**config.mk**
```make
export PLATFORM = asap7
export DESIGN_NAME = seq_fixed_multiplier
export DESIGN_NICKNAME = d
export VERILOG_FILES = /design/src/rtl/mult_pkg.sv /design/src/rtl/mult_format.sv /design/src/rtl/seq_fixed_multiplier.sv
export SDC_FILE = /design/constraint.sdc
export NUM_CORES = 1
export LEC_CHECK = 0
export ABC_CLOCK_PERIOD_IN_PS = 930
export BUFFER_PORTS_ARGS = -buffer_cell BUFx2_ASAP7_75t_R
export CORE_MARGIN = 3
export CORE_UTILIZATION = 45
export CORNER = TC
export DETAILED_ROUTE_END_ITERATION = 8
export PLACE_DENSITY = 0.6
export SLEW_MARGIN = 10
export SYNTH_ARGS = -nofsm -noshare
export SYNTH_HDL_FRONTEND = slang
export SYNTH_SLANG_ARGS = --single-unit
```
**constraint.sdc**
```tcl
# times in ps, capacitances in fF
create_clock -name clk -period 930 [get_ports clk]
set_input_delay 139.5 -clock clk [delete_from_list [all_inputs] [get_ports clk]]
set_output_delay 139.5 -clock clk [all_outputs]
set_load 1 [all_outputs]
```
**src/rtl/mult_pkg.sv**
```systemverilog
// Shared types for the sequential fixed-point multiplier.
package mult_pkg;

   // Output-format selection, sampled once per operation at accept.
   typedef enum logic [1:0] {
      MODE_MID_TRUNC   = 2'd0,
      MODE_HIGH_TRUNC  = 2'd1,
      MODE_MID_RND_SAT = 2'd2,
      MODE_LOW_SAT     = 2'd3
   } mode_e;

   // Control FSM states.
   typedef enum logic [1:0] {
      IDLE = 2'd0,
      BUSY = 2'd1,
      DONE = 2'd2
   } state_e;

endpackage

```
**src/rtl/mult_format.sv**
```systemverilog
// Combinational result formatter: selects, rounds and saturates a full product.
module mult_format
   import mult_pkg::*;
#(
   parameter int unsigned WIDTH = 16
) (
   input  logic [2*WIDTH-1:0] prod,
   input  mode_e              mode,
   output logic [WIDTH-1:0]   data,
   output logic               ovf
);

   localparam int unsigned H  = WIDTH / 2;
   // Rounded mid slice needs one extra bit so the +1 carry is visible.
   localparam int unsigned RW = WIDTH + H + 1;

   logic [RW-1:0] rnd;

   // Pick the slice for the requested mode and flag anything that did not fit.
   always_comb begin
      rnd  = {1'b0, prod[2*WIDTH-1:H]} + RW'(prod[H-1]);
      data = '0;
      ovf  = 1'b0;
      unique case (mode)
         MODE_MID_TRUNC: begin
            data = prod[WIDTH+H-1:H];
            ovf  = |prod[2*WIDTH-1:WIDTH+H];
         end
         MODE_HIGH_TRUNC: begin
            data = prod[2*WIDTH-1:WIDTH];
         end
         MODE_MID_RND_SAT: begin
            if (|rnd[RW-1:WIDTH]) begin
               data = '1;
               ovf  = 1'b1;
            end else begin
               data = rnd[WIDTH-1:0];
            end
         end
         MODE_LOW_SAT: begin
            if (|prod[2*WIDTH-1:WIDTH]) begin
               data = '1;
               ovf  = 1'b1;
            end else begin
               data = prod[WIDTH-1:0];
            end
         end
         default: begin
            data = '0;
            ovf  = 1'b0;
         end
      endcase
   end

endmodule

```
**src/rtl/seq_fixed_multiplier.sv**
```systemverilog
// Iterative radix-2 shift-add unsigned multiplier with valid/ready on both sides.
module seq_fixed_multiplier
   import mult_pkg::*;
#(
   parameter int unsigned WIDTH = 16,
   parameter int unsigned CNT_W = $clog2(WIDTH + 1)
) (
   input  logic             clk,
   input  logic             rst_n,
   input  logic             in_valid,
   output logic             in_ready,
   input  logic [WIDTH-1:0] in_a,
   input  logic [WIDTH-1:0] in_b,
   input  logic [1:0]       in_mode,
   output logic             out_valid,
   input  logic             out_ready,
   output logic [WIDTH-1:0] out_data,
   output logic             out_ovf
);

   state_e              state_q, state_d;
   mode_e               mode_q, mode_d;
   logic [2*WIDTH-1:0]  a_sh_q, a_sh_d;    // multiplicand, shifted left once per iteration
   logic [WIDTH-1:0]    b_sh_q, b_sh_d;    // multiplier, shifted right so bit 0 is current
   logic [2*WIDTH:0]    prod_q, prod_d;    // product plus carry guard bit
   logic [CNT_W-1:0]    cnt_q, cnt_d;
   logic [WIDTH-1:0]    out_data_q, out_data_d;
   logic                out_ovf_q, out_ovf_d;

   logic [2*WIDTH:0]    prod_add;
   logic [WIDTH-1:0]    fmt_data;
   logic                fmt_ovf;

   // Partial product for this iteration; also feeds the formatter on the last one.
   assign prod_add = prod_q + (b_sh_q[0] ? {1'b0, a_sh_q} : '0);

   mult_format #(
      .WIDTH (WIDTH)
   ) u_format (
      .prod (prod_add[2*WIDTH-1:0]),
      .mode (mode_q),
      .data (fmt_data),
      .ovf  (fmt_ovf)
   );

   // Next-state and datapath control.
   always_comb begin
      state_d    = state_q;
      mode_d     = mode_q;
      a_sh_d     = a_sh_q;
      b_sh_d     = b_sh_q;
      prod_d     = prod_q;
      cnt_d      = cnt_q;
      out_data_d = out_data_q;
      out_ovf_d  = out_ovf_q;
      unique case (state_q)
         IDLE: begin
            if (in_valid) begin
               a_sh_d  = {{WIDTH{1'b0}}, in_a};
               b_sh_d  = in_b;
               mode_d  = mode_e'(in_mode);
               prod_d  = '0;
               cnt_d   = '0;
               state_d = BUSY;
            end
         end
         BUSY: begin
            prod_d = prod_add;
            a_sh_d = a_sh_q << 1;
            b_sh_d = b_sh_q >> 1;
            cnt_d  = cnt_q + CNT_W'(1);
            if (cnt_q == CNT_W'(WIDTH - 1)) begin
               out_data_d = fmt_data;
               out_ovf_d  = fmt_ovf;
               state_d    = DONE;
            end
         end
         DONE: begin
            // Accept is deliberately not allowed on the output-handshake edge.
            if (out_ready) begin
               state_d = IDLE;
            end
         end
         default: state_d = IDLE;
      endcase
   end

   // State and datapath registers.
   always_ff @(posedge clk or negedge rst_n) begin
      if (!rst_n) begin
         state_q    <= IDLE;
         mode_q     <= MODE_MID_TRUNC;
         a_sh_q     <= '0;
         b_sh_q     <= '0;
         prod_q     <= '0;
         cnt_q      <= '0;
         out_data_q <= '0;
         out_ovf_q  <= 1'b0;
      end else begin
         state_q    <= state_d;
         mode_q     <= mode_d;
         a_sh_q     <= a_sh_d;
         b_sh_q     <= b_sh_d;
         prod_q     <= prod_d;
         cnt_q      <= cnt_d;
         out_data_q <= out_data_d;
         out_ovf_q  <= out_ovf_d;
      end
   end

   assign in_ready  = (state_q == IDLE);
   assign out_valid = (state_q == DONE);
   assign out_data  = out_data_q;
   assign out_ovf   = out_ovf_q;

endmodule

```
==> impl_metrics.yaml, run 1 <==
sta:
  slew_headroom_pct: 26.2
  worst_slew_pin_slew_ps: 236
  skew_ps: 6.66
  hold_viol: 0
  post-route-period-util_pct: 80.9
  setup_violations: 0
  max_freq_ghz: 1.33
  fin_setup_tns_ps: 0
  slew_viol_final: 0
  rsz0062_at_grt: "no"
  min_period_ps: 752
job:
  drv_cap: 0
grt:
  grt_pass1_vias: 9440
  grt_overflow: 0
  grt.total_usage_pct: 7.08
  grt_max_degree: 90
  grt_pass1_wl_mm: 5.37
floorplan:
  fp-row-count: 66
  die_area_um2: 592
  die_y_um: 24.3
  pin_count: 57
  initial_core_util_pct: 46.5
  coreArea_um2: 325
  die_w_um: 24.3
route:
  wl_m4_um: 365
  wl_mm: 3.55
  vias: 11000
  drc: 0
  postRouteAntennaNets: 0
  drtPass1Iterations: 4
  first_iter_violations: 327
  route.m3.wl_mm: 1.65
  drt-m2-wl_mm: 1.48
  routedWlPerCell_um: 2.65
  vias_per_cell: 8.26
worst_setup_path:
  rrSetupSlack_ps: 178
  crit_fanout: 23
  r2r-end: "out_data[0]"
  crit_type: "flop to flop"
  r2r_start: "b_sh_q[0]"
  ff2ff_path_depth: 15
  crit_required_ps: 986
  worst-endpoint-arrival_ps: 808
  crit_path_end_kind: "flop"
  start_kind: "flop"
yosys:
  synth_top_area_share_pct: 26.6
  synth.most_common_cell: "DFFASRHQNx1"
  synth_area_um2: 151
  ys_async_sr_fraction_pct: 100
  ys_seq_area_share_pct: 26.6
  synth.area.top_cells: "DFFASRHQNx1, XNOR2x2, AO21x1"
  yosys-top-cells-count: "DFFASRHQNx1, AO21x1, INVx1"
  syn_inst: 1119
  ys_warn_count: 1
  synthFlopType: "DFFASRHQNx1"
  avgSynthCellArea_um2: 0.135
  yosysUniqueCellTypes: 50
  synth_area_leader_cell: "DFFASRHQNx1"
  synth-seq-cells: 106
hold_path:
  whs_endpoint: "b_sh_q[11]"
  hold_depth: 1
  min_from: "b_sh_q[11]"
  hp-class: "flop to flop"
clocking:
  cts_setup_buffers: 0
  clockBufferDepth: 2
  ctsHoldBuffers: 0
  cts_made_buffers: 9
  cts.htree.levels: 3
  root_buffer: "BUFx4"
  clock_latency_ps: 73
  cts.sinks: 106
  path_clk_slew_ps: 33
  cts_tree: "built"
  cts_resized: 0
place:
  placed_cells: 1322
  portBuffers: 56
  hpwlAfterDp_mm: 2.72
  gp_routability_congestion: 0.569
layout:
  stdcell_count: 1337
  diodes: 0
  drive_gt1_share_pct: 34.4
  syn_to_final_growth_pct: 4.62
  nets: 1240
run_status:
  status: "finished clean"
-- worst max path at each step --
stage / from / end / slack (ps) / cells after the start
2_1_floorplan: b_sh_q[0] / out_data[10] / 119 / 22
4_1_cts: b_sh_q[0] / out_data[6] / 185 / 15
6_report: b_sh_q[0] / out_data[0] / 178 / 15
3_5_place_dp: b_sh_q[0] / out_data[0] / 191 / 15
3_3_place_gp: b_sh_q[0] / out_data[0] / 206 / 15
5_1_grt: b_sh_q[0] / out_data[0] / 163 / 15
-- critical path, cell delays in order (launching register included) --
cell and delay [ps]:
DFFASRHQNx1 69, BUFx3 45, OR3x1 49, FAx1 44
OA21x2 35, AOI211x1 60, OR4x1 59, AND5x2 36
AOI211x1 34, AND3x1 49, AND4x1 62, AND4x1 39
OR5x1 23, AO211x2 23, OA31x2 53, OA31x2 44
-- cells by family after synthesis --
family,Yosys count,synth area share (%)
buffers and inverters,167,7.39
DFF,106,26.6
adders and majority gates,15,1.35
and+or+nand+nor,335,21.1
AOI/OAI and AO/OA,397,33.1
xor gates and xnor gates,98,10.4
other,1,0.0289
-- final cells by class --
type	instances	area, um2
sequential	106	40.2
tap	132	3.85
tie	106	4.64
clock inverter	6	0.831
multi-input combinational	845	99.7
clock buffer	9	0.919
fill	1724	167
inverter	70	3.08
timing repair buffer	63	4.88
-- state kept, by name (all words and copies together), names as in the netlist --
signal,cells
state_q,2
out_data,16
prod_q,32
out_ovf,1
mode_q,2
b_sh_q,16
cnt_q,5
a_sh_q,32
-- routing by layer --
layer  vias to the layer above  part of all wire, %  track usage, %
M1                        4094                    -               -
M2                        6399                   42            17.5
M3                         513                   47            13.2
M4                          39                   10            2.51
M5                           2                  1.4            1.28
M6                           0                    0               0
M7                           -                    0               0
-- through the flow --
stage	instance area (um2)	worst slack, ps	utilization, %	hold slack, ps
3_3_place_gp	156	206	48.1	56.4
5_1_grt	158	163	48.6	57.3
4_1_cts	158	185	48.6	55.5
6_report	158	178	48.6	54.8
2_1_floorplan	156	119	-	55.1
3_5_place_dp	156	191	48.1	57.2
-- cells in the final DEF (no fill, tap or decap), types with 32 or more instances in the layout --
cell,instances
XNOR2x2,68
INVx1,69
OR2x2,45
AOI21x1,52
OA21x2,60
DFFASRHQNx1,106
OAI22x1,33
BUFx2,55
AND3x1,40
AO21x1,70
AO32x1,32
NAND2x1,63
OA211x2,43
NOR2x1,51
TIEHIx1,106
AND2x2,33
Power of run 1 is left out: the tool's default activity adds up to more than one toggle a clock period on the data nets, which glitch-free logic cannot reach.
==> inputs of run 2 (changes only) <==
--- a/config.mk
+++ b/config.mk
@@ -5,13 +5,13 @@
 export SDC_FILE = /design/constraint.sdc
 export NUM_CORES = 1
 export LEC_CHECK = 0
-export ABC_CLOCK_PERIOD_IN_PS = 930
+export ABC_CLOCK_PERIOD_IN_PS = 681
 export BUFFER_PORTS_ARGS = -buffer_cell BUFx2_ASAP7_75t_R
 export CORE_MARGIN = 3
 export CORE_UTILIZATION = 45
 export CORNER = TC
 export DETAILED_ROUTE_END_ITERATION = 8
-export PLACE_DENSITY = 0.6
+export PLACE_DENSITY = 0.62
 export SLEW_MARGIN = 10
 export SYNTH_ARGS = -nofsm -noshare
 export SYNTH_HDL_FRONTEND = slang
==> constraint.sdc (replaced) <==
# times in ps, capacitances in fF
create_clock -name clk -period 681 [get_ports clk]
set_input_delay 102.15 -clock clk [delete_from_list [all_inputs] [get_ports clk]]
set_output_delay 102.15 -clock clk [all_outputs]
set_load 1 [all_outputs]
==> impl_metrics.yaml, run 2 (synthesis results as in run 1) <==
sta:
  min_period_ps: 675
  post-route-period-util_pct: 99.1
  worst_slew_pin_slew_ps: 213
  rsz0062_at_grt: "no"
  hold_viol: 0
  max_freq_ghz: 1.48
  slew_viol_final: 0
  setup_violations: 0
  slew_headroom_pct: 33.3
  whs_ps: 41.8
  finalWorstSetupSlack_ps: 6.47
  skew_ps: 5.66
route:
  wl_mm: 3.51
  routedWlPerCell_um: 2.59
  postRouteAntennaNets: 0
  drc: 0
  vias: 11100
  route.m3.wl_mm: 1.68
  vias_per_cell: 8.17
  routed.top_layer: "M5"
  drtPass1Iterations: 4
  wl_m4_um: 382
  drt-m2-wl_mm: 1.42
  first_iter_violations: 315
worst_setup_path:
  startpoint: "b_sh_q[0]"
  r2r_start: "b_sh_q[0]"
  crit_type: "flop to flop"
  worstSetupEndpoint: "out_data[10]"
  rrSetupSlack_ps: 6
  worst-endpoint-arrival_ps: 742
  ff2ff_path_depth: 14
  start_kind: "flop"
  crit_path_end_kind: "flop"
  crit_fanout: 98
  crit_required_ps: 748
  r2r-end: "out_data[10]"
floorplan:
  initial_core_util_pct: 46.5
  pin_count: 57
  die_area_um2: 592
  coreArea_um2: 325
  fp-row-count: 66
  die_w_um: 24.3
  die_y_um: 24.3
clocking:
  clockBufferDepth: 2
  cts.htree.levels: 3
  cts_tree: "built"
  cts.sinks: 106
  clock_latency_ps: 72
  root_buffer: "BUFx4"
  path_clk_slew_ps: 31
  ctsHoldBuffers: 0
  cts_made_buffers: 9
place:
  gp_routability_congestion: 0.579
  place_area_um2: 158
  portBuffers: 56
  hpwlAfterDp_mm: 2.70
  dp_slack_ps: 18.7
run_status:
  status: "finished clean"
hold_path:
  hp-class: "primary input to async pin"
grt:
  grt_pass1_vias: 9628
  grt_pass1_wl_mm: 5.35
  grt_overflow: 0
  grt_max_degree: 99
  grt.total_usage_pct: 6.98
layout:
  final_cell_mix: "DFFASRHQNx1, TIEHIx1, AO21x1"
  diodes: 0
  final_area_um2: 160
  reg_top3: "a_sh_q: 32 flops, prod_q: 32 flops"
  nets: 1258
  syn_to_final_growth_pct: 5.80
  fillers: 1702
  drive_gt1_share_pct: 35.7
job:
  drv_cap: 0
==> run 2: changes by cell type in the layout (fill, tap and decap cells not counted), sizes merged <==
cell | previous run | this run
CKINVDC | 1 | 0
BUF | 72 | 92
==> run 2: what timing repair did <==
action,in CTS,in global routing
gates resized for setup,0,4
endpoints found under the hold margin,0,0
setup buffers,0,3
endpoints found under the setup margin,0,17
==> run 2: final cells by class <==
class / instances / area [um2] / share of cell area, %
Multi-Input combinational cell: 845 / 100 / 62.6
Sequential cell: 106 / 40.2 / 25.1
Timing Repair Buffer: 81 / 6.58 / 4.11
Tie cell: 106 / 4.64 / 2.90
Tap cell: 132 / 3.85 / 2.41
Inverter: 70 / 3.08 / 1.92
Clock buffer: 11 / 1.06 / 0.666
Clock inverter: 5 / 0.481 / 0.301
==> run 2: per-layer routing <==
| layer | vias to the layer above | global-route usage, % |
|---|---|---|
| M7 | - | 0 |
| M6 | 0 | 0 |
| M4 | 28 | 2.88 |
| M5 | 0 | 0.864 |
| M3 | 518 | 13.5 |
| M1 | 4131 | - |
| M2 | 6401 | 16.6 |
==> run 2: worst min-delay path by stage <==
stage / start / endpoint / cells past startpoint
final: rst_n / out_data[8] / 1
after global routing: in_mode[0] / mode_q[0] / 2
after CTS: in_mode[1] / mode_q[1] / 2
after detailed placement: b_sh_q[11] / b_sh_q[11] / 1
after global placement: b_sh_q[9] / b_sh_q[9] / 1
after floorplan: b_sh_q[10] / b_sh_q[10] / 1
==> run 2: critical path, stage by stage (launching register included) <==
cell         delay, ps
DFFASRHQNx1         71
BUFx10              45
NOR2x1              38
XNOR2x2             43
AO31x2              34
AND3x1              44
AO21x1              39
XNOR2x2             47
OR5x1               45
OR4x1               50
OA31x2              27
OR5x1               46
AO211x2             25
OA31x2              45
OA21x2              33
==> run 2: per-stage QoR <==
stage	setup TNS (ps)	instances	utilization (%)
after global routing	0	1356	49.2
final	0	1356	49.2
after floorplan	-919	1224	-
after detailed placement	0	1337	48.5
after CTS	0	1353	49.0
after global placement	0	1337	48.5
Power of run 2 is left out for the same reason.
==> inputs of run 3 (changes only) <==
==> constraint.sdc (replaced) <==
# times in ps, capacitances in fF
create_clock -name clk -period 681 [get_ports clk]
set_input_delay 136.2 -clock clk [delete_from_list [all_inputs] [get_ports clk]]
set_output_delay 136.2 -clock clk [all_outputs]
set_load 1 [all_outputs]
==> impl_metrics.yaml, run 3 (synthesis results as in run 1) <==
floorplan:
  initial_core_util_pct: 46.5
  die_w_um: 24.3
  coreArea_um2: 325
  die_y_um: 24.3
  die_area_um2: 592
  pin_count: 57
  fp-row-count: 66
worst_setup_path:
  crit_type: "flop to flop"
  ff2ff_path_depth: 14
  crit_fanout: 98
  r2r-end: "out_data[0]"
  r2r_start: "b_sh_q[0]"
  worst-endpoint-arrival_ps: 720
  start_kind: "flop"
  crit_required_ps: 735
  rrSetupSlack_ps: 15
  crit_path_end_kind: "flop"
sta:
  slew_viol_final: 0
  worst_slew_pin_slew_ps: 243
  max_freq_ghz: 1.50
  min_period_ps: 666
  rsz0062_at_grt: "no"
  slew_headroom_pct: 24.1
  skew_ps: 5.51
  finalWorstSetupSlack_ps: 15.0
  whs_ps: 55.0
  hold_viol: 0
  post-route-period-util_pct: 97.8
  setup_violations: 0
layout:
  reg_top3: "a_sh_q: 32 flops, prod_q: 32 flops"
  nets: 1257
  syn_to_final_growth_pct: 5.63
  final_cell_mix: "DFFASRHQNx1, TIEHIx1, AO21x1"
  drive_gt1_share_pct: 35.4
  final_area_um2: 160
  fillers: 1792
  multi_input_area_um2: 99.9
  post-route-util_pct: 49.1
  seq_area_um2: 40.2
  diodes: 0
clocking:
  path_clk_slew_ps: 30
  cts_made_buffers: 9
  ctsHoldBuffers: 0
  clock_latency_ps: 73
  cts.htree.levels: 3
  cts_tree: "built"
  clockBufferDepth: 2
  cts.sinks: 106
  root_buffer: "BUFx4"
  cts_resized: 0
route:
  first_iter_violations: 298
  drtPass1Iterations: 5
  vias_per_cell: 8.31
  wl_mm: 3.55
  vias: 11200
  routedWlPerCell_um: 2.62
  postRouteAntennaNets: 0
  drc: 0
grt:
  grt_pass1_wl_mm: 5.39
  grt_overflow: 0
  grt_max_degree: 99
  grt_pass1_vias: 9773
  grt.total_usage_pct: 7.05
hold_path:
  whs_endpoint: "b_sh_q[6]"
  min_from: "b_sh_q[6]"
  hold_depth: 1
  hp-class: "flop to flop"
place:
  place_area_um2: 158
  hpwlAfterDp_mm: 2.69
  dp_slack_ps: 17.6
  portBuffers: 56
  gp_routability_congestion: 0.578
job:
  drv_cap: 0
run_status:
  status: "finished clean"
run 3: changes by cell type in the layout (fill, tap and decap cells not counted):
cell    before  now
BUFx3       22   21
INVx4        0    3
INVx5        1    0
NOR2x1      49   51
INVx3        2    1
INVx6        2    0
NOR2x2       3    1
BUFx8        0    1
BUFx2       57   56
run 3: through the flow:
stage	cells	TNS, ps
5_1_grt	1354	0
3_3_place_gp	1337	0
2_1_floorplan	1224	-919
4_1_cts	1352	0
3_5_place_dp	1337	0
6_report	1354	0
run 3: worst max-delay path by stage:
stage	endpoint	depth (start not counted)	start	slack [ps]
after floorplan	out_data[10]	22	b_sh_q[0]	-61
after global placement	out_ovf	15	b_sh_q[0]	29
after detailed placement	out_ovf	15	a_sh_q[0]	18
after CTS	out_ovf	15	a_sh_q[0]	10
after global routing	out_data[2]	14	b_sh_q[0]	6
final	out_data[0]	14	b_sh_q[0]	15
run 3: layout make-up:
type                       instances  area share, %
tap                              132           2.41
inverter                          70           1.93
multi-input combinational        845           62.6
clock buffer                      11          0.731
clock inverter                     4          0.210
timing repair buffer              80           4.06
tie                              106           2.90
sequential                       106           25.2
run 3: what timing repair did:
item	4_1_cts	5_1_grt
setup buffers	0	2
endpoints found under the setup margin	0	17
endpoints found under the hold margin	0	0
run 3: metal layers:
layer	vias to the layer above	track usage, %	wire length, um
M1	4128	-	-
M2	6506	16.9	1460
M3	564	13.6	1680
M4	49	2.78	376
M5	0	0.904	35
M6	0	0	0
M7	-	0	0
run 3: worst max-delay path: stages, from the launching register on:
cell         delay, ps
DFFASRHQNx1         73
BUFx10              51
NOR2x1              31
XNOR2x2             52
AO32x1              48
AO21x1              36
AO221x1             35
AO21x1              30
XOR2x2              45
AND3x1              34
AND3x1              35
AO21x1              22
OA21x2              21
OA31x2              53
OA31x2              43
Power of run 3 is left out for the same reason.
